File: config.mk
export PLATFORM = ihp-sg13g2
export DESIGN_NAME = reg_writeback
export DESIGN_NICKNAME = d
export VERILOG_FILES = /design/src/rtl/reg_writeback.sv
export SDC_FILE = /design/constraint.sdc
export NUM_CORES = 1
export LEC_CHECK = 0
export CAP_MARGIN = 20
export CORE_ASPECT_RATIO = 1.75
export CORE_UTILIZATION = 47
export DETAILED_ROUTE_END_ITERATION = 6
export DONT_BUFFER_PORTS = 1
export GPL_TIMING_DRIVEN = 0
export PLACE_DENSITY_LB_ADDON = 0.08
export SLEW_MARGIN = 15
export SYNTH_ARGS = -nofsm -noshare
export SYNTH_HDL_FRONTEND = slang
export SYNTH_SLANG_ARGS = --single-unit
File: constraint.sdc
create_clock -name clk -period 2 [get_ports clk]
set_input_delay 0.1 -clock clk [delete_from_list [all_inputs] [get_ports clk]]
set_output_delay 0.1 -clock clk [all_outputs]
set_load 0.01 [all_outputs]
File: src/rtl/reg_writeback.sv
// Writeback sequencer: round-robin arbitration between the ALU and load unit
// results, one registered register-file write per cycle, plus a busy scoreboard.
module reg_writeback #(
    parameter int XLEN   = 32,
    parameter int N_REGS = 32
) (
    input  logic              clk,
    input  logic              rst_n,
    input  logic              alu_valid,
    output logic              alu_ready,
    input  logic [4:0]        alu_rd,
    input  logic [XLEN-1:0]   alu_value,
    input  logic              ld_valid,
    output logic              ld_ready,
    input  logic [4:0]        ld_rd,
    input  logic [XLEN-1:0]   ld_value,
    input  logic              issue_valid,
    input  logic [4:0]        issue_rd,
    output logic [N_REGS-1:0] busy,
    output logic [4:0]        rd,
    output logic [XLEN-1:0]   rd_value,
    output logic              we
);

    typedef enum logic {
        PREF_ALU = 1'b0,
        PREF_LD  = 1'b1
    } pref_e;

    pref_e              r_ptr;
    pref_e              w_ptr_next;
    logic               w_alu_grant;
    logic               w_ld_grant;
    logic               w_accept;
    logic [4:0]         w_sel_rd;
    logic [XLEN-1:0]    w_sel_value;

    logic               r_we;
    logic [4:0]         r_rd;
    logic [XLEN-1:0]    r_rd_value;
    logic [N_REGS-1:0]  r_busy;
    logic [N_REGS-1:0]  w_set_mask;
    logic [N_REGS-1:0]  w_clr_mask;
    logic [N_REGS-1:0]  w_busy_next;

    // Arbitration pointer register: favours the ALU out of reset.
    always_ff @(posedge clk or negedge rst_n) begin
        if (!rst_n) begin
            r_ptr <= PREF_ALU;
        end else begin
            r_ptr <= w_ptr_next;
        end
    end

    // Grant decode and next pointer; pointer moves only when a transfer is accepted.
    always_comb begin
        w_alu_grant = 1'b0;
        w_ld_grant  = 1'b0;
        w_ptr_next  = r_ptr;
        case ({alu_valid, ld_valid})
            2'b10: begin
                w_alu_grant = 1'b1;
                w_ptr_next  = PREF_LD;
            end
            2'b01: begin
                w_ld_grant = 1'b1;
                w_ptr_next = PREF_ALU;
            end
            2'b11: begin
                if (r_ptr == PREF_ALU) begin
                    w_alu_grant = 1'b1;
                    w_ptr_next  = PREF_LD;
                end else begin
                    w_ld_grant = 1'b1;
                    w_ptr_next = PREF_ALU;
                end
            end
            default: begin
                w_alu_grant = 1'b0;
                w_ld_grant  = 1'b0;
                w_ptr_next  = r_ptr;
            end
        endcase
    end

    assign alu_ready = w_alu_grant;
    assign ld_ready  = w_ld_grant;
    assign w_accept  = w_alu_grant | w_ld_grant;

    // Result mux for the granted source.
    always_comb begin
        w_sel_rd    = alu_rd;
        w_sel_value = alu_value;
        if (w_ld_grant) begin
            w_sel_rd    = ld_rd;
            w_sel_value = ld_value;
        end else begin
            w_sel_rd    = alu_rd;
            w_sel_value = alu_value;
        end
    end

    // Register-file write port; writes to x0 complete the handshake but never assert we.
    always_ff @(posedge clk or negedge rst_n) begin
        if (!rst_n) begin
            r_we       <= 1'b0;
            r_rd       <= 5'd0;
            r_rd_value <= '0;
        end else if (w_accept) begin
            r_we       <= (w_sel_rd != 5'd0);
            r_rd       <= w_sel_rd;
            r_rd_value <= w_sel_value;
        end else begin
            r_we <= 1'b0;
        end
    end

    // Scoreboard set/clear masks; index 0 and indices beyond N_REGS never match.
    always_comb begin
        w_set_mask    = '0;
        w_clr_mask    = '0;
        for (int i = 1; i < N_REGS; i++) begin
            w_set_mask[i] = issue_valid && ({27'd0, issue_rd} == 32'(i));
            w_clr_mask[i] = w_accept && ({27'd0, w_sel_rd} == 32'(i));
        end
        // Set is applied after clear so a younger issue to the same register wins.
        w_busy_next    = (r_busy & ~w_clr_mask) | w_set_mask;
        w_busy_next[0] = 1'b0;
    end

    // Busy scoreboard register.
    always_ff @(posedge clk or negedge rst_n) begin
        if (!rst_n) begin
            r_busy <= '0;
        end else begin
            r_busy <= w_busy_next;
        end
    end

    assign we       = r_we;
    assign rd       = r_rd;
    assign rd_value = r_rd_value;
    assign busy     = r_busy;

endmodule

==> key figures, run 1 <==
STA
  – Final hold violations: 0
  – Relative slew slack: 0.877
  – Worst-Margin Slew: 0.308 ns
  – FMAX: 0.537 GHz
  – Final period util: 0.931
  – Worst setup margin: 0.137 ns
  – Setup TNS: 0 ns
  – Final setup violation count: 0
  – Crit path time final: 1.86 ns
  – Fin. max-slew vios: 0
  – Skew final: 0.00268 ns
  – RSZ-0062 raised after global routing: false
  – Pins over their fanout limit: 2

Setup path
  – Maximum fanout along the worst path: 8
  – CP arrival: 2.04 ns
  – RR Startpoint: r_ptr
  – Critical path startpoint category: register
  – Critical Path Source: r_ptr
  – Worst Setup Path Type: register to register
  – Endpoint class of the critical path: register
  – Required @ worst endpoint: 2.18 ns

Final layout
  – Area of the multi-input gates: 0.00316 mm2
  – Most common cell after layout, fill and taps aside: dlygate4sd3_1
  – NumNets Final: 666
  – Final Non-Filler Cells: 590
  – Area grow syn2layout: 31.1%
  – Diodes inserted: 0
  – Seq. cell area: 0.00343 mm2
  – FILL cells: 739
  – Share of layout cells above drive strength 1: 0.0831
  – Post-layout util: 0.633
  – Cell area after layout: 0.00972 mm2
  – Commonest non-fill, non-tap cells in the layout: dlygate4sd3_1 (74), dfrbpq_1 (70), a22oi_1 (61), o21ai_1 (51)

Clocking
  – Clock sink count: 70
  – TritonCTS clock tree: done
  – Clock Latency Late Sink: 0.29 ns
  – Worst-path clk slew: 0.03 ns
  – H-tree depth: 4
  – Longest Clk Path Bufs: 2
  – Root buf cell: buf_8
  – Cts bufs inserted: 17
  – Post-CTS Resized: 0

Drt
  – DRC: 0
  – Iteration-0 DRC Markers: 377
  – Detailed Route WL: 21300 um
  – Vias per inst: 7.04
  – DRT antenna net count: 0
  – Number of iterations in the first detailed-routing pass: 4
  – Via count: 4153
  – WL/cell: 36.1 um

Floorplanning
  – Starting density of the core: 0.483
  – Die Y: 201 um
  – DIE AREA: 0.0262 mm2
  – # IOs: 156
  – # Taps: 0
  – FP Rows: 43
  – Die X-Extent: 130 um
  – CORE AREA: 0.0154 mm2

Power
  – Leakage power: 0.447 uW
  – P per Cell Area: 446 mW/mm2
  – Peak VDD IR: 0.00638 V

Run
  – Maxcap violations: 0

Yosys
  – Cell area after synthesis: 0.00742 mm2
  – Mapped Nets: 538
  – Mean Syn Cell Area: 16.3 um2
  – Synthesized flop and latch total: 70
  – Unique masters post-synth: 27
  – Seq/Total Area, Yosys: 0.462
  – Yosys Warn Count: 1
  – Post-Synthesis Cells: 454

Global routing
  – Initial antenna violation count: 0
  – Vias in the first global route: 3897
  – First-pass GRT wire length: 31400 um
  – Pin count of the biggest net entering global routing: 71
  – Grt ovf: 0
  – Overall Global Routing Usage: 0.113

Placement
  – Placed Cells: 486
  – HPWL Detailed: 15800 um
  – Gpl congestion: 0.580
  – Area after DPL: 0.00765 mm2
  – Pre-CTS setup slack: 0.316 ns
  – IO buf count: 0

Status
  – Failing checks: fanout limit
  – Status: finished with violations

Worst hold path
  – HP Start: ld_rd[3]
  – Hold crit path type: input port to register
==> logic make-up (layout without fill, tap and decap cells) <==
| family | after synthesis | in the layout | synth area share |
|---|---|---|---|
| AOI/OAI and AO/OA | 120 | 120 | 0.164 |
| buffers and inverters | 75 | 211 | 0.111 |
| DFF | 70 | 70 | 0.462 |
| muxes | 32 | 32 | 0.0783 |
| other | 1 | 1 | 0.000979 |
| and+or+nand+nor | 156 | 156 | 0.183 |
==> power by group <==
| group | switching [uW] | internal, uW | total [uW] |
|---|---|---|---|
| sequential | 94.6 | 1950 | 2040 |
| combinational | 260 | 327 | 587 |
| clock | 499 | 1210 | 1710 |
| total | 853 | 3480 | 4340 |
==> registers in the layout, summed over array words and instances, names as in the netlist <==
signal / flops
we: 1
rd: 5
busy: 31
rd_value: 32
r_ptr: 1
==> synthesized netlist by cell type, drive strengths merged <==
cell type / count / area [um2]
dfrbpq: 70 / 3430
a22oi: 61 / 662
o21ai: 51 / 463
nand2: 44 / 323
nand3: 39 / 354
inv: 38 / 209
buf: 37 / 613
mux2: 32 / 581
nor2: 19 / 149
nand4: 18 / 196
nor2b: 16 / 149
nand2b: 8 / 78.0
and2: 6 / 54.4
nor3: 5 / 45.4
a21oi: 4 / 36.3
a221oi: 4 / 58.1
nor4: 1 / 10.9
tielo: 1 / 7.26
==> worst paths after layout <==
path	cells after the start	endpoint	slack [ns]
max	11	rd_value[2]	0.14
max reg2reg	11	rd_value[2]	0.14
min in group asynchronous	1	rd_value[13]	0.07
min	3	rd[3]	0.02
min reg2reg	2	busy[20]	0.35
max in group asynchronous	1	busy[1]	1.87
==> metal layers <==
metal	vias up	GRT usage	routed length [um]
Metal2	2006	0.338	12000
Metal3	204	0.141	8100
Metal4	0	0.00444	1250
Metal5	-	0	0
Metal1	1943	-	-
==> critical path, stage by stage (launching register included) <==
cell	delay [ns]
dfrbpq_1	0.19
buf_8	0.08
buf_1	0.19
nand2_2	0.10
and2_1	0.09
buf_4	0.08
buf_1	0.18
buf_8	0.13
buf_1	0.14
a22oi_1	0.12
nand2_1	0.07
dlygate4sd3_1	0.38
==> stage by stage <==
stage               hold slack (ns)  power (uW)
floorplan                     0.197        2340
global placement              0.204        2440
detailed placement            0.207        2480
CTS                         -0.0786        4320
global route                 0.0133        4460
finish                       0.0172        4340
==> timing repair <==
action,in CTS,in global routing
setup endpoints to repair,0,1
endpoints found under the hold margin,109,70
setup buffers,0,2
hold buffers,74,1
==> layout make-up <==
class	instances	share of cell area
Inverter	38	0.0215
Clock buffer	17	0.0771
Multi-Input combinational cell	308	0.325
Buffer	37	0.0631
Tie cell	1	0.000746
Clock inverter	10	0.00560
Timing Repair Buffer	109	0.154
Sequential cell	70	0.353
Note: power is estimated with default switching activity, not from simulation.
==> run 2: changes to the inputs <==
GPL_ROUTABILITY_DRIVEN = 0   (was default)
RECOVER_POWER = 100   (was default)
==> key figures, run 2 (same netlist as run 1, synthesis figures left out) <==
Status
  – Status: finished with violations
  – Failing checks: fanout limit

Drt
  – Via count: 4173 (+0.48%)
  – DRT antenna net count: 0 (unchanged)
  – WL Metal4: 1280 um (+2.4%)
  – Number of iterations in the first detailed-routing pass: 4 (unchanged)
  – DRC: 0 (unchanged)
  – Vias per inst: 7.07 (+0.48%)
  – Detailed Route WL: 21300 um (about the same)
  – Iteration-0 DRC Markers: 358 (-5.0%)
  – Routed length on Metal3: 8120 um (+0.27%)
  – WL Metal2: 11900 um (-0.31%)
  – WL/cell: 36.1 um (about the same)

Clocking
  – Clock sink count: 70 (unchanged)
  – Longest Clk Path Bufs: 2 (unchanged)
  – Worst-path clk slew: 0.03 ns (about the same)
  – H-tree depth: 4 (unchanged)
  – Cts bufs inserted: 17 (unchanged)
  – TritonCTS clock tree: done
  – Root buf cell: buf_8
  – Clock Latency Late Sink: 0.29 ns (about the same)
  – Post-CTS Resized: 0 (unchanged)

Floorplanning
  – # IOs: 156 (unchanged)
  – # Taps: 0 (unchanged)
  – Die X-Extent: 130 um (unchanged)
  – FP Rows: 43 (unchanged)
  – Starting density of the core: 0.483 (unchanged)
  – CORE AREA: 0.0154 mm2 (unchanged)
  – Die Y: 201 um (unchanged)
  – DIE AREA: 0.0262 mm2 (unchanged)

STA
  – Fin. max-slew vios: 0 (unchanged)
  – Hold slack final: 0.0157 ns (-0.00156 ns)
  – Final setup violation count: 0 (unchanged)
  – Skew final: 0.00261 ns (-0.0000627 ns)
  – Worst-Margin Slew: 1.01 ns (+0.697 ns)
  – Relative slew slack: 0.599 (-0.278)
  – Setup TNS: 0 ns (unchanged)
  – Crit path time final: 1.84 ns (-0.0207 ns)
  – Final hold violations: 0 (unchanged)
  – Final period util: 0.921 (-0.0103)
  – FMAX: 0.543 GHz (+1.1%)
  – Pins over their fanout limit: 2 (unchanged)
  – RSZ-0062 raised after global routing: false

Final layout
  – Diodes inserted: 0 (unchanged)
  – NumNets Final: 666 (unchanged)
  – Commonest non-fill, non-tap cells in the layout: dlygate4sd3_1 (74), dfrbpq_1 (70), a22oi_1 (61), buf_1 (57), o21ai_1 (51)
  – Share of layout cells above drive strength 1: 0.0627 (-0.0203)
  – Largest register FFs: 32 (unchanged)
  – Area of the multi-input gates: 0.00316 mm2 (-0.11%)
  – Seq. cell area: 0.00343 mm2 (unchanged)
  – Area grow syn2layout: 27.6%
  – Most common cell after layout, fill and taps aside: dlygate4sd3_1
  – Final Non-Filler Cells: 590 (unchanged)
  – FILL cells: 763 (+3.2%)
  – Cell area after layout: 0.00946 mm2 (-2.7%)

Power
  – Net Switching: 847 uW (-0.70%)
  – Sequential power share: 0.476 (+0.005)
  – Clock Power Share: 0.398 (+0.004)
  – Peak VDD IR: 0.00639 V (+0.16%)
  – Int Power: 3450 uW (-1.0%)
  – P per Cell Area: 454 mW/mm2 (+1.8%)
  – Leakage power: 0.453 uW (+1.5%)
  – Switching Fraction: 0.197 (+0.000489)
  – Logic pwr share: 0.127 (-0.008)

Global routing
  – First-pass GRT wire length: 31400 um (unchanged)
  – Grt ovf: 0 (unchanged)
  – Vias in the first global route: 3897 (unchanged)
  – Pin count of the biggest net entering global routing: 71 (unchanged)
  – Overall Global Routing Usage: 0.113 (unchanged)
  – Initial antenna violation count: 0 (unchanged)

Placement
  – IO buf count: 0 (unchanged)
  – Placed Cells: 486 (unchanged)
  – Area after DPL: 0.00765 mm2 (unchanged)
  – HPWL Detailed: 15800 um (unchanged)

Run
  – Maxcap violations: 0 (unchanged)

Setup path
  – Worst Setup Path Type: register to register
  – CP arrival: 2.02 ns (-0.02 ns)
  – Required @ worst endpoint: 2.18 ns (about the same)
  – Endpoint class of the critical path: register
  – Maximum fanout along the worst path: 8 (unchanged)
  – Critical path startpoint category: register

Worst hold path
  – Hold crit path type: input port to register
[run 2: cell count changes in the layout (fill, tap and decap cells not counted), sizes merged]
cell and delta:
buf -1, dlygate4sd2 +1
[run 2: power groups by stage]
stage               combinational [uW]  clock (uW)  sequential (uW)
CTS                                551        1730             2040
global placement                   381           0             2060
detailed placement                 422           0             2050
floorplan                          321           0             2020
finish                             544        1710             2040
global route                       587        1780             2060
[run 2: final cells by class]
cell class | count | share of cell area
clock buffers | 17 | 0.0792
repair buffers | 109 | 0.155
plain buffers | 37 | 0.0416
multi-input cells | 308 | 0.334
tie cells | 1 | 0.000767
inverters | 38 | 0.0220
clock inverters | 10 | 0.00575
flip-flops and latches | 70 | 0.362
[run 2: timing repair]
item / CTS / global route
endpoints found under the hold margin: 109 / 70
hold buffers: 74 / 1
endpoints found under the setup margin: 0 / 1
setup buffers: 0 / 2
[run 2: layer usage]
| metal | up-vias | share of wire | global-route usage |
|---|---|---|---|
| Metal1 | 1945 | - | - |
| Metal2 | 2019 | 0.56 | 0.338 |
| Metal3 | 209 | 0.38 | 0.141 |
| Metal4 | 0 | 0.060 | 0.00444 |
| Metal5 | - | 0 | 0 |
[run 2: critical path: stages (launching register included)]
cell and delay (ns):
dfrbpq_1 0.19, buf_8 0.08, buf_1 0.18, nand2_2 0.10, and2_1 0.09, buf_4 0.08
buf_1 0.17, buf_8 0.12, buf_1 0.14, a22oi_1 0.12, nand2_1 0.07, dlygate4sd3_1 0.38
[run 2: through the flow]
stage               worst slack (ns)  utilization  power (uW)
CTS                          0.00617        0.629        4320
global route                  0.0233        0.616        4420
floorplan                       1.06            -        2340
finish                         0.158        0.616        4300
detailed placement             0.316        0.498        2480
global placement               0.980        0.483        2440
[run 2: path summary, 6_finish.rpt]
kind                            slack (ns)  cells after the start      endpoint     start
worst max-delay path                  0.16                     11   rd_value[2]     r_ptr
worst max register to register        0.16                     11   rd_value[2]     r_ptr
max in group asynchronous             1.07                      1       busy[1]     rst_n
worst min-delay path                  0.02                      3         rd[3]  ld_rd[3]
worst min register to register        0.34                      2      busy[31]  busy[31]
min in group asynchronous             0.86                      1  rd_value[13]     rst_n
